## src/rtl/mem_port_arbiter.sv

```systemverilog
`default_nettype none
// +---------------------------------------------------------------------------+
// | mem_port_arbiter: two-port (CPU / UART loader) arbiter for one sync RAM.   |
// | Optional macro MEM_ARB_RR_EN selects round-robin; default is port-0 prio.  |
// | Revision: 1.0                                                              |
// +---------------------------------------------------------------------------+
module mem_port_arbiter #(
  parameter int ADDR_W = 14,
  parameter int DATA_W = 32
) (
  input  logic                clk,
  input  logic                rst,
  input  logic                m0_req,
  input  logic [DATA_W/8-1:0] m0_we,
  input  logic [ADDR_W-1:0]   m0_addr,
  input  logic [DATA_W-1:0]   m0_wdata,
  output logic                m0_gnt,
  output logic                m0_rvalid,
  output logic [DATA_W-1:0]   m0_rdata,
  input  logic                m1_req,
  input  logic [DATA_W/8-1:0] m1_we,
  input  logic [ADDR_W-1:0]   m1_addr,
  input  logic [DATA_W-1:0]   m1_wdata,
  output logic                m1_gnt,
  output logic                m1_rvalid,
  output logic [DATA_W-1:0]   m1_rdata,
  output logic                mem_en,
  output logic [DATA_W/8-1:0] mem_we,
  output logic [ADDR_W-1:0]   mem_addr,
  output logic [DATA_W-1:0]   mem_din,
  input  logic [DATA_W-1:0]   mem_dout,
  output logic                busy
);

  localparam int BE_W = DATA_W / 8;

  typedef enum logic [1:0] {
    IDLE  = 2'd0,
    ISSUE = 2'd1,
    RESP  = 2'd2
  } state_t;

  state_t              state_q, state_d;
  logic                last_gnt_q, last_gnt_d;
  logic                pick;
  logic                mem_en_q, mem_en_d;
  logic [BE_W-1:0]     mem_we_q, mem_we_d;
  logic [ADDR_W-1:0]   mem_addr_q, mem_addr_d;
  logic [DATA_W-1:0]   mem_din_q, mem_din_d;
  logic                m0_gnt_q, m0_gnt_d, m1_gnt_q, m1_gnt_d;
  logic                m0_rvalid_q, m0_rvalid_d, m1_rvalid_q, m1_rvalid_d;
  logic [DATA_W-1:0]   m0_rdata_q, m0_rdata_d, m1_rdata_q, m1_rdata_d;
  logic                busy_q, busy_d;

  // RAM data arrives during RESP, so rdata passes it straight through then
  // and otherwise replays the value captured when RESP ended.
  assign m0_rdata  = m0_rvalid_q ? mem_dout : m0_rdata_q;
  assign m1_rdata  = m1_rvalid_q ? mem_dout : m1_rdata_q;
  assign m0_gnt    = m0_gnt_q;
  assign m1_gnt    = m1_gnt_q;
  assign m0_rvalid = m0_rvalid_q;
  assign m1_rvalid = m1_rvalid_q;
  assign mem_en    = mem_en_q;
  assign mem_we    = mem_we_q;
  assign mem_addr  = mem_addr_q;
  assign mem_din   = mem_din_q;
  assign busy      = busy_q;

  always_comb begin
`ifdef MEM_ARB_RR_EN
    pick = (m0_req && m1_req) ? ~last_gnt_q : m1_req;
`else
    pick = ~m0_req;
`endif
  end

  always_comb begin
    state_d     = state_q;
    last_gnt_d  = last_gnt_q;
    mem_en_d    = 1'b0;
    mem_we_d    = '0;
    mem_addr_d  = mem_addr_q;
    mem_din_d   = mem_din_q;
    m0_gnt_d    = 1'b0;
    m1_gnt_d    = 1'b0;
    m0_rvalid_d = 1'b0;
    m1_rvalid_d = 1'b0;
    m0_rdata_d  = m0_rdata;
    m1_rdata_d  = m1_rdata;
    case (state_q)
      IDLE: begin
        if (m0_req || m1_req) begin
          state_d    = ISSUE;
          last_gnt_d = pick;
          mem_en_d   = 1'b1;
          mem_we_d   = pick ? m1_we    : m0_we;
          mem_addr_d = pick ? m1_addr  : m0_addr;
          mem_din_d  = pick ? m1_wdata : m0_wdata;
          m0_gnt_d   = ~pick;
          m1_gnt_d   = pick;
        end
      end
      ISSUE: begin
        // mem_we_q still holds the latched enables of the access in flight
        if (mem_we_q == '0) begin
          state_d     = RESP;
          m0_rvalid_d = ~last_gnt_q;
          m1_rvalid_d = last_gnt_q;
        end else begin
          state_d = IDLE;
        end
      end
      RESP:    state_d = IDLE;
      default: state_d = IDLE;
    endcase
    busy_d = (state_d != IDLE);
  end

  always_ff @(posedge clk or negedge rst) begin
    if (!rst) begin
      state_q     <= IDLE;
      last_gnt_q  <= 1'b1;
      mem_en_q    <= 1'b0;
      mem_we_q    <= '0;
      mem_addr_q  <= '0;
      mem_din_q   <= '0;
      m0_gnt_q    <= 1'b0;
      m1_gnt_q    <= 1'b0;
      m0_rvalid_q <= 1'b0;
      m1_rvalid_q <= 1'b0;
      m0_rdata_q  <= '0;
      m1_rdata_q  <= '0;
      busy_q      <= 1'b0;
    end else begin
      state_q     <= state_d;
      last_gnt_q  <= last_gnt_d;
      mem_en_q    <= mem_en_d;
      mem_we_q    <= mem_we_d;
      mem_addr_q  <= mem_addr_d;
      mem_din_q   <= mem_din_d;
      m0_gnt_q    <= m0_gnt_d;
      m1_gnt_q    <= m1_gnt_d;
      m0_rvalid_q <= m0_rvalid_d;
      m1_rvalid_q <= m1_rvalid_d;
      m0_rdata_q  <= m0_rdata_d;
      m1_rdata_q  <= m1_rdata_d;
      busy_q      <= busy_d;
    end
  end

endmodule
`default_nettype wire

```

## config.mk

```make
export PLATFORM = asap7
export DESIGN_NAME = mem_port_arbiter
export DESIGN_NICKNAME = d
export VERILOG_FILES = /design/src/rtl/mem_port_arbiter.sv
export SDC_FILE = /design/constraint.sdc
export NUM_CORES = 1
export LEC_CHECK = 0
export BUFFER_PORTS_ARGS = -buffer_cell BUFx2_ASAP7_75t_R
export CAP_MARGIN = 10
export CORE_MARGIN = 1.2
export CORE_UTILIZATION = 50
export CORNER = TC
export CTS_CLUSTER_DIAMETER = 25
export DETAILED_ROUTE_END_ITERATION = 10
export GPL_ROUTABILITY_DRIVEN = 0
export MAX_ROUTING_LAYER = M5
export PLACE_DENSITY = 0.84
export SYNTH_ARGS = -nofsm -noshare
export SYNTH_HDL_FRONTEND = slang
export SYNTH_SLANG_ARGS = --single-unit
```

## constraint.sdc

```tcl
# times in ps, capacitances in fF
create_clock -name clk -period 280 [get_ports clk]
set_clock_uncertainty 5 [all_clocks]
set_input_delay 28 -clock clk [delete_from_list [all_inputs] [get_ports clk]]
set_output_delay 28 -clock clk [all_outputs]
set_load 0.5 [all_outputs]
```

# After elaboration in Yosys (flattened, before gate mapping)
# Cells that the tools add are included.
[classes] n_eq_ne=1 muxes=20 bitwise=2 reduce_logical=5
[op_table] operator="$mux 32" n=3
[op_table] operator="$mux 14" n=1
[op_table] operator="$mux 4" n=3
[op_table] operator="$mux 1" n=10
[op_table] operator="$logic_not 4->1" n=1
[op_table] operator="$mux 2" n=2
[op_table] operator="$pmux 2 s2" n=1
[op_table] operator="$eq 2x1->1 const B" n=1
[op_table] operator="$logic_not 2->1" n=1
[op_table] operator="$not 1->1" n=2
[op_table] operator="$reduce_and 2->1" n=1
[op_table] operator="$reduce_bool 2->1" n=1
[op_table] operator="$logic_or 1x1->1" n=1
[totals] regBits=123 in_bits=136 output_inout_bits=120 word_cells=41

# Longest topological paths before layout
# Gate-level depths: netlist of run 1.
[depth] word_depth=4 depth_mapped=6

# Least setup slack after synthesis of run 1
# No wires, ideal clock.
[synth_path] path_type="flip-flop to flip-flop" startpoint="reg mem_en (netlist name)" endpoint="reg mem_din_q[10], in the netlist mem_din[10]" setup_ps=25.8 arrival_time_ps=191.3 setup_slack_ps=57.9 path_stages_with_launch=7 n_path_buf=1 period_less_slack_ps=222.1 cell_sequence="DFFASRHQNx1 -> AND2x2 -> OAI21x1 -> INVx3 -> BUFx6f -> OA211x2 -> AOI21x1"
[synth_rtl] item="to (signal assigned)" line="140" text="mem_din_q <= mem_din_d;"
[synth_rtl] item="to (decl)" line="49" text="logic [DATA_W-1:0] mem_din_q, mem_din_d;"

# Final worst setup path of run 1
[layout_path] startpoint="reg m1_rvalid_q, in the netlist m1_rvalid" endpoint="out m1_rdata[16]"
[layout_between] elab_chain_cells=1
[layout_rtl] item="from (decl)" line="51" text="logic m0_rvalid_q, m0_rvalid_d, m1_rvalid_q, m1_rvalid_d;"
[layout_rtl] item="from (signal assigned)" line="144" text="m1_rvalid_q <= m1_rvalid_d;"
[layout_rtl] item="$mux 32" line="58" text="assign m1_rdata = m1_rvalid_q ? mem_dout : m1_rdata_q;"
[layout_rtl] item="to (decl)" line="26" text="output logic [DATA_W-1:0] m1_rdata,"
# Every way passes these cells.

==> metrics.txt, run 1 <==
# TYPE chip_impl_metric gauge
chip_impl_metric{name="post-place-cells",unit=""} 995
chip_impl_metric{name="report.final.slew_viol_count",unit=""} 0
chip_impl_info{name="timing_worst_setup_path_type",value="register to primary output"} 1
chip_impl_metric{name="critical_path.max_fanout",unit=""} 6
chip_impl_info{name="root_buf_cell",value="BUFx4"} 1
chip_impl_metric{name="final.hold.worst_slack",unit="ps"} 3.14
chip_impl_info{name="violated_checks",value="negative setup slack"} 1
chip_impl_info{name="run_status",value="finished with violations"} 1
chip_impl_info{name="worst_setup_path_start_kind",value="register"} 1
chip_impl_metric{name="power-per-cell-area",unit="mW/mm²"} 24400
chip_impl_metric{name="final_cells",unit=""} 1377
chip_impl_metric{name="rows",unit=""} 47
chip_impl_metric{name="floorplan.initialDensity",unit="%"} 51.2
chip_impl_metric{name="die_area",unit="µm²"} 234
chip_impl_metric{name="hpwlAfterDp",unit="µm"} 1470
chip_impl_metric{name="die_width",unit="µm"} 15.3
chip_impl_metric{name="multi_input_logic_area",unit="µm²"} 31.8
chip_impl_metric{name="clock_latency",unit="ps"} 82
chip_impl_metric{name="required",unit="ps"} 247
chip_impl_metric{name="post_synth_cell_types",unit=""} 19
chip_impl_info{name="setup_repair_after_global_routing_missed_its_margin",value="true"} 1
chip_impl_metric{name="fin_crit_sh",unit="%"} 109
chip_impl_metric{name="vias_per_cell",unit=""} 6.30
chip_impl_metric{name="timing.critical_path.arrival",unit="ps"} 272
chip_impl_info{name="worst_path_max_delay_cell",value="DFFASRHQNx1"} 1
chip_impl_metric{name="yosysWarnings",unit=""} 1
chip_impl_metric{name="vias",unit=""} 8671
chip_impl_info{name="final_common_cell",value="BUFx2"} 1
chip_impl_metric{name="cp.buffers_inverters",unit=""} 3
chip_impl_metric{name="yosysSeqAreaShare",unit="%"} 55.6
chip_impl_metric{name="final-hold-violation-count",unit=""} 0
chip_impl_metric{name="num-fill-cells",unit=""} 450
chip_impl_metric{name="cts_htree_levels",unit=""} 4
chip_impl_metric{name="syn2layout_area_growth",unit="%"} 74.7
chip_impl_metric{name="clkSlewWorstSetupHoldPaths",unit="ps"} 14
chip_impl_metric{name="timing.final.ws_setup",unit="ps"} -24.8
chip_impl_info{name="clock_tree_from_tritoncts",value="done"} 1
chip_impl_metric{name="core-area",unit="µm²"} 162
chip_impl_metric{name="syn_inst",unit=""} 552
chip_impl_metric{name="grt.overflow.total",unit=""} 0
chip_impl_metric{name="dieHeight",unit="µm"} 15.3
chip_impl_metric{name="synth.cell_area",unit="µm²"} 83.1
chip_impl_metric{name="regArea",unit="µm²"} 46.2
chip_impl_metric{name="fmaxAchievable",unit="MHz"} 3280
chip_impl_metric{name="grt_pass1_vias",unit=""} 7542
chip_impl_metric{name="min_period",unit="ps"} 305
chip_impl_metric{name="grt_max_degree",unit=""} 99
chip_impl_metric{name="total_power",unit="mW"} 3.55
chip_impl_info{name="worst_path_dominant_cell_family",value="buffers and inverters"} 1
chip_impl_metric{name="vdd_drop_max",unit="V"} 0.00796
chip_impl_metric{name="io_pins",unit=""} 256
chip_impl_metric{name="num-nets-final",unit=""} 1406
chip_impl_metric{name="detail_route.wirelength",unit="µm"} 3100
chip_impl_metric{name="detail_route.first_pass.iterations",unit=""} 4
chip_impl_metric{name="detail_route.iter0.violations",unit=""} 183
chip_impl_metric{name="setup_viol_count_final",unit=""} 62
chip_impl_metric{name="grt_first_pass_wirelength",unit="µm"} 3700
chip_impl_metric{name="global_route.usage.total",unit="%"} 16.3
chip_impl_metric{name="clk_sinks",unit=""} 122
chip_impl_metric{name="timing.max_cap.violations",unit=""} 0
chip_impl_metric{name="postSynthAreaPerCell",unit="µm²"} 0.151
chip_impl_metric{name="port-buffer-count",unit=""} 255
chip_impl_metric{name="worst_slew_margin_rel",unit="%"} 32.7
chip_impl_metric{name="fin_tns_setup",unit="ps"} -913
chip_impl_metric{name="route.detailed.drc",unit=""} 0
chip_impl_metric{name="cts_buffers",unit=""} 17
chip_impl_metric{name="clockBufferDepth",unit=""} 2
chip_impl_info{name="cp_cell_sequence",value="BUFx6f, BUFx12f, NAND2x1, OA21x2, BUFx2"} 1
chip_impl_metric{name="final_layout_size_suffix_gt1_share",unit="%"} 63.8
chip_impl_metric{name="worst_slew_pin_slew",unit="ps"} 215
chip_impl_metric{name="antenna_violating_nets_post_route",unit=""} 0
chip_impl_metric{name="total_leakage_power",unit="nW"} 116
chip_impl_metric{name="routed_wire_length_per_instance",unit="µm"} 2.25
chip_impl_metric{name="critPathMaxStageDelay",unit="ps"} 70
chip_impl_metric{name="preCtsSetupSlack",unit="ps"} 29.4
chip_impl_info{name="cp-end-kind",value="primary output"} 1
chip_impl_info{name="worstHoldPathType",value="primary input to register"} 1
chip_impl_metric{name="antenna-diode-count",unit=""} 0
chip_impl_metric{name="synth_seq_cells",unit=""} 122
chip_impl_info{name="layout.cells.most_common_list",value="500 x BUFx2, 122 x DFFASRHQNx1, 122 x TIEHIx1"} 1
[power by group]
| group | leakage [nW] | switching (mW) | internal (mW) | total [mW] |
|---|---|---|---|---|
| sequential | 22.4 | 0.204 | 0.918 | 1.12 |
| clock | 6.92 | 0.213 | 0.327 | 0.541 |
| combinational | 86.4 | 0.777 | 1.11 | 1.89 |
[cell families (layout without fill, tap and decap cells)]
group	Yosys count	in the layout	share of synthesized area, %
AOI/OAI and AO/OA	162	162	21.5
buffers and inverters	141	751	9.49
DFF	122	122	55.6
other	1	122	0.0526
and+or+nand+nor	126	126	13.3
[metrics by stage]
step                      cell area [µm²]  util, %
after floorplan                      88.4        -
after global placement                108     66.3
after detailed placement              108     66.3
after CTS                             132     81.3
after global routing                  145     89.4
final                                 145     89.4
[synthesized netlist by cell type]
cell	n	area [µm²]
TIEHIx1	1	0.0437
AND4x1	1	0.102
OAI21x1	4	0.467
NAND2x1	110	9.62
BUFx2	26	1.90
AO21x1	4	0.350
OR2x2	1	0.0875
OA211x2	46	5.37
INVx1	102	4.46
BUFx12f	1	0.262
DFFASRHQNx1	122	46.2
AND3x1	2	0.175
INVx2	2	0.117
BUFx3	4	0.350
OA21x2	61	6.23
AND2x2	12	1.05
AOI21x1	47	5.48
INVx3	1	0.0729
BUFx6f	5	0.729
[registers in the layout (all words and copies together) (netlist names)]
name,cells
m0_gnt,1
m1_gnt,1
state_q,1
mem_en,1
mem_din,32
m1_rdata_q,32
last_gnt_q,1
m0_rdata_q,32
mem_addr,14
busy,1
mem_we,4
m0_rvalid,1
m1_rvalid,1
[area by class of cell]
type	instances	area share (%)
tap	94	1.89
timing repair buffer	614	34.0
clock buffer	27	3.12
tie	122	3.67
sequential	122	31.8
multi-input combinational	288	21.9
inverter	105	3.26
clock inverter	5	0.281
[routing by layer]
metal	wire (µm)	vias up	GRT usage, %
M7	0	-	-
M6	0	0	-
M5	137	0	4.00
M4	487	150	6.73
M3	1640	945	25.5
M2	832	4525	25.1
M1	-	3051	-
[worst paths after layout]
kind                         startpoint              to  cells after the start  slack [ps]
max reg2reg                      mem_en     mem_din[10]                      6           9
min reg2reg                  mem_din[7]      mem_din[7]                      1          52
max in group asynchronous           rst      last_gnt_q                      5         157
min                        mem_dout[12]  m1_rdata_q[12]                      4           3
min in group asynchronous           rst   m1_rdata_q[0]                      5          10
max                           m1_rvalid    m1_rdata[16]                      5         -25
[worst reg2reg max path, stage delays in order, from the launching register on]
cell and delay (ps):
DFFASRHQNx1 64, AND2x2 29, OAI21x1 14, INVx5 31, OA211x2 69, BUFx2 21, AOI21x1 12
[repair_timing]
item                       4_1_cts  5_1_grt
setup endpoints to repair       64      100
pin swaps                        5       41
hold buffers                   213       82
gates cloned                     4        6
hold endpoints to repair       142       54
gates resized for setup         52      105
setup buffers                   18       27
Note: power is estimated with default switching activity, not from simulation.
==> inputs of run 2 (changes only) <==
clock period = 350 ps   (was 280 ps; I/O delays follow)
==> run 2 against run 1 <==
Against the previous run:
- the run now ends clean
- utilization decreased by 12 points
- first-iteration DRC count is 13% higher
- sequential power shrank 24%
- clock power shrank 16%
- critical path depth down 1
- combinational power fell by 44%
- sequential cell count unchanged
- design area shrank 14%
- cell count decreased by 13%
- non-clock buffer count shrank 175
- worst hold slack improved by 0.54 ps
- clock-buffer cell count fell by 2
- critical endpoint is now m1_rdata[9]
==> metrics.txt, run 2 (synthesis results as in run 1) <==
# TYPE chip_impl_metric gauge
chip_impl_info{name="run_status",value="finished clean"} 1
chip_impl_metric{name="ff2ff_setup_slack",unit="ps"} 69
chip_impl_metric{name="total_leakage_power",unit="nW"} 88.3
chip_impl_metric{name="die_area",unit="µm²"} 234
chip_impl_metric{name="min_period",unit="ps"} 334
chip_impl_info{name="worst_path_dominant_cell_family",value="buffers and inverters"} 1
chip_impl_metric{name="cp.buffers_inverters",unit=""} 2
chip_impl_metric{name="worst_slew_pin_slew",unit="ps"} 198
chip_impl_metric{name="reg2regPathDepth",unit=""} 6
chip_impl_info{name="timing.critical_path.to",value="m1_rdata[9]"} 1
chip_impl_metric{name="global_route.usage.total",unit="%"} 14.8
chip_impl_metric{name="critPathMaxStageDelay",unit="ps"} 61
chip_impl_info{name="root_buf_cell",value="BUFx4"} 1
chip_impl_metric{name="timing.critical_path.arrival",unit="ps"} 294
chip_impl_metric{name="floorplan.initialDensity",unit="%"} 51.2
chip_impl_metric{name="port-buffer-count",unit=""} 255
chip_impl_metric{name="dieHeight",unit="µm"} 15.3
chip_impl_metric{name="grt_max_degree",unit=""} 99
chip_impl_metric{name="routed_wire_length_per_instance",unit="µm"} 1.85
chip_impl_metric{name="fin_crit_sh",unit="%"} 95.5
chip_impl_metric{name="cts_htree_levels",unit=""} 4
chip_impl_metric{name="route.detailed.drc",unit=""} 0
chip_impl_metric{name="hpwlAfterDp",unit="µm"} 1470
chip_impl_metric{name="layout.cell_area.non_filler",unit="µm²"} 126
chip_impl_metric{name="timing.final.ws_setup",unit="ps"} 15.9
chip_impl_info{name="cp-startpoint",value="m1_rvalid"} 1
chip_impl_metric{name="vias",unit=""} 7242
chip_impl_metric{name="syn2layout_area_growth",unit="%"} 51.1
chip_impl_metric{name="preCtsSetupSlack",unit="ps"} 98.2
chip_impl_metric{name="io_pins",unit=""} 256
chip_impl_metric{name="grt_first_pass_wirelength",unit="µm"} 3370
chip_impl_metric{name="grt_pass1_vias",unit=""} 6842
chip_impl_info{name="worstHoldPathType",value="primary input to register"} 1
chip_impl_info{name="worst_path_max_delay_cell",value="DFFASRHQNx1"} 1
chip_impl_info{name="clock_tree_from_tritoncts",value="done"} 1
chip_impl_info{name="cp-end-kind",value="primary output"} 1
chip_impl_metric{name="worst_slew_margin_rel",unit="%"} 38.1
chip_impl_metric{name="setup_viol_count_final",unit=""} 0
chip_impl_metric{name="detail_route.iter0.violations",unit=""} 206
chip_impl_info{name="timing.rr.start",value="state_q[1]"} 1
chip_impl_metric{name="rows",unit=""} 47
chip_impl_metric{name="report.final.slew_viol_count",unit=""} 0
chip_impl_metric{name="ctsResizeCount",unit=""} 0
chip_impl_metric{name="total_power",unit="mW"} 2.36
chip_impl_metric{name="antenna_violating_nets_post_route",unit=""} 0
chip_impl_metric{name="antenna-diode-count",unit=""} 0
chip_impl_metric{name="final-hold-violation-count",unit=""} 0
chip_impl_metric{name="cts_buffers",unit=""} 17
chip_impl_metric{name="final_layout_size_suffix_gt1_share",unit="%"} 53.6
chip_impl_metric{name="core-area",unit="µm²"} 162
chip_impl_metric{name="detail_route.wirelength",unit="µm"} 2220
chip_impl_info{name="setup_repair_after_global_routing_missed_its_margin",value="false"} 1
chip_impl_info{name="worst_setup_path_start_kind",value="register"} 1
chip_impl_info{name="cp_cell_sequence",value="BUFx3, NAND2x1, OA21x2, BUFx2"} 1
chip_impl_metric{name="power-per-cell-area",unit="mW/mm²"} 18800
chip_impl_metric{name="vias_per_cell",unit=""} 6.02
chip_impl_metric{name="final.hold.worst_slack",unit="ps"} 3.68
chip_impl_metric{name="vdd_drop_max",unit="V"} 0.00735
chip_impl_metric{name="fmaxAchievable",unit="MHz"} 2990
chip_impl_metric{name="final_util",unit="%"} 77.3
chip_impl_metric{name="required",unit="ps"} 310
chip_impl_metric{name="post-place-cells",unit=""} 993
chip_impl_metric{name="critical_path.max_fanout",unit=""} 44
chip_impl_metric{name="dpl-instance-area",unit="µm²"} 107
chip_impl_metric{name="num-nets-final",unit=""} 1231
chip_impl_metric{name="detail_route.first_pass.iterations",unit=""} 4
chip_impl_metric{name="fin_tns_setup",unit="ps"} 0
chip_impl_info{name="timing_worst_setup_path_type",value="register to primary output"} 1
chip_impl_metric{name="critical_path_depth",unit=""} 4
chip_impl_metric{name="clkSlewWorstSetupHoldPaths",unit="ps"} 14
chip_impl_info{name="timing.rr.end",value="mem_din[8]"} 1
chip_impl_info{name="layout.cells.most_common_list",value="432 x BUFx2, 122 x DFFASRHQNx1, 122 x TIEHIx1"} 1
chip_impl_metric{name="grt.overflow.total",unit=""} 0
chip_impl_metric{name="clockBufferDepth",unit=""} 2
chip_impl_metric{name="die_width",unit="µm"} 15.3
chip_impl_metric{name="final_cells",unit=""} 1202
chip_impl_metric{name="clk_sinks",unit=""} 122
chip_impl_metric{name="clock_latency",unit="ps"} 81
chip_impl_metric{name="timing.max_cap.violations",unit=""} 0
chip_impl_info{name="final_common_cell",value="BUFx2"} 1
run 2: power by group:
part / internal (mW) / switching (mW) / leakage [nW]
logic: 0.575 / 0.478 / 58.2
clock network: 0.283 / 0.173 / 7.66
registers: 0.733 / 0.122 / 22.4
run 2: worst min-delay path, delay by kind of cell:
family                 cells  cell delay [ps]
AND/OR/NAND/NOR            1                8
AO/OA/AOI/OAI              2               29
buffers and inverters      2               32
run 2: how the worst min path moves through the flow:
stage | start | to | slack, ps | cells after the start
after floorplan | rst | last_gnt_q | 3 | 0
after global placement | m1_rdata_q[23] | m1_rdata_q[23] | 49 | 1
after detailed placement | m1_rdata_q[22] | m1_rdata_q[22] | 50 | 1
after CTS | m0_we[3] | mem_we[3] | 0.4 | 4
after global routing | m1_addr[0] | mem_addr[0] | 0.005 | 5
final | m0_wdata[12] | mem_din[12] | 4 | 5
run 2: routing by layer:
| layer | global-route usage, % | vias up | routed length [µm] |
|---|---|---|---|
| M6 | - | 0 | 0 |
| M2 | 23.2 | 3797 | 690 |
| M4 | 6.66 | 134 | 355 |
| M3 | 22.2 | 610 | 1060 |
| M1 | - | 2701 | - |
| M7 | - | - | 0 |
| M5 | 4.19 | 0 | 120 |
run 2: repair_timing:
| action | 4_1_cts | 5_1_grt |
|---|---|---|
| hold endpoints to repair | 156 | 11 |
| hold buffers | 166 | 11 |
| setup buffers | 0 | 0 |
| endpoints found under the setup margin | 0 | 0 |
run 2: layout make-up:
cell class | instances | area, µm²
clock buffers | 25 | 4.71
clock inverters | 7 | 0.612
fillers | 697 | 36.8
inverters | 105 | 4.65
multi-input cells | 288 | 28.9
flip-flops and latches | 122 | 46.2
well taps | 94 | 2.74
tie cells | 122 | 5.34
repair buffers | 439 | 32.4
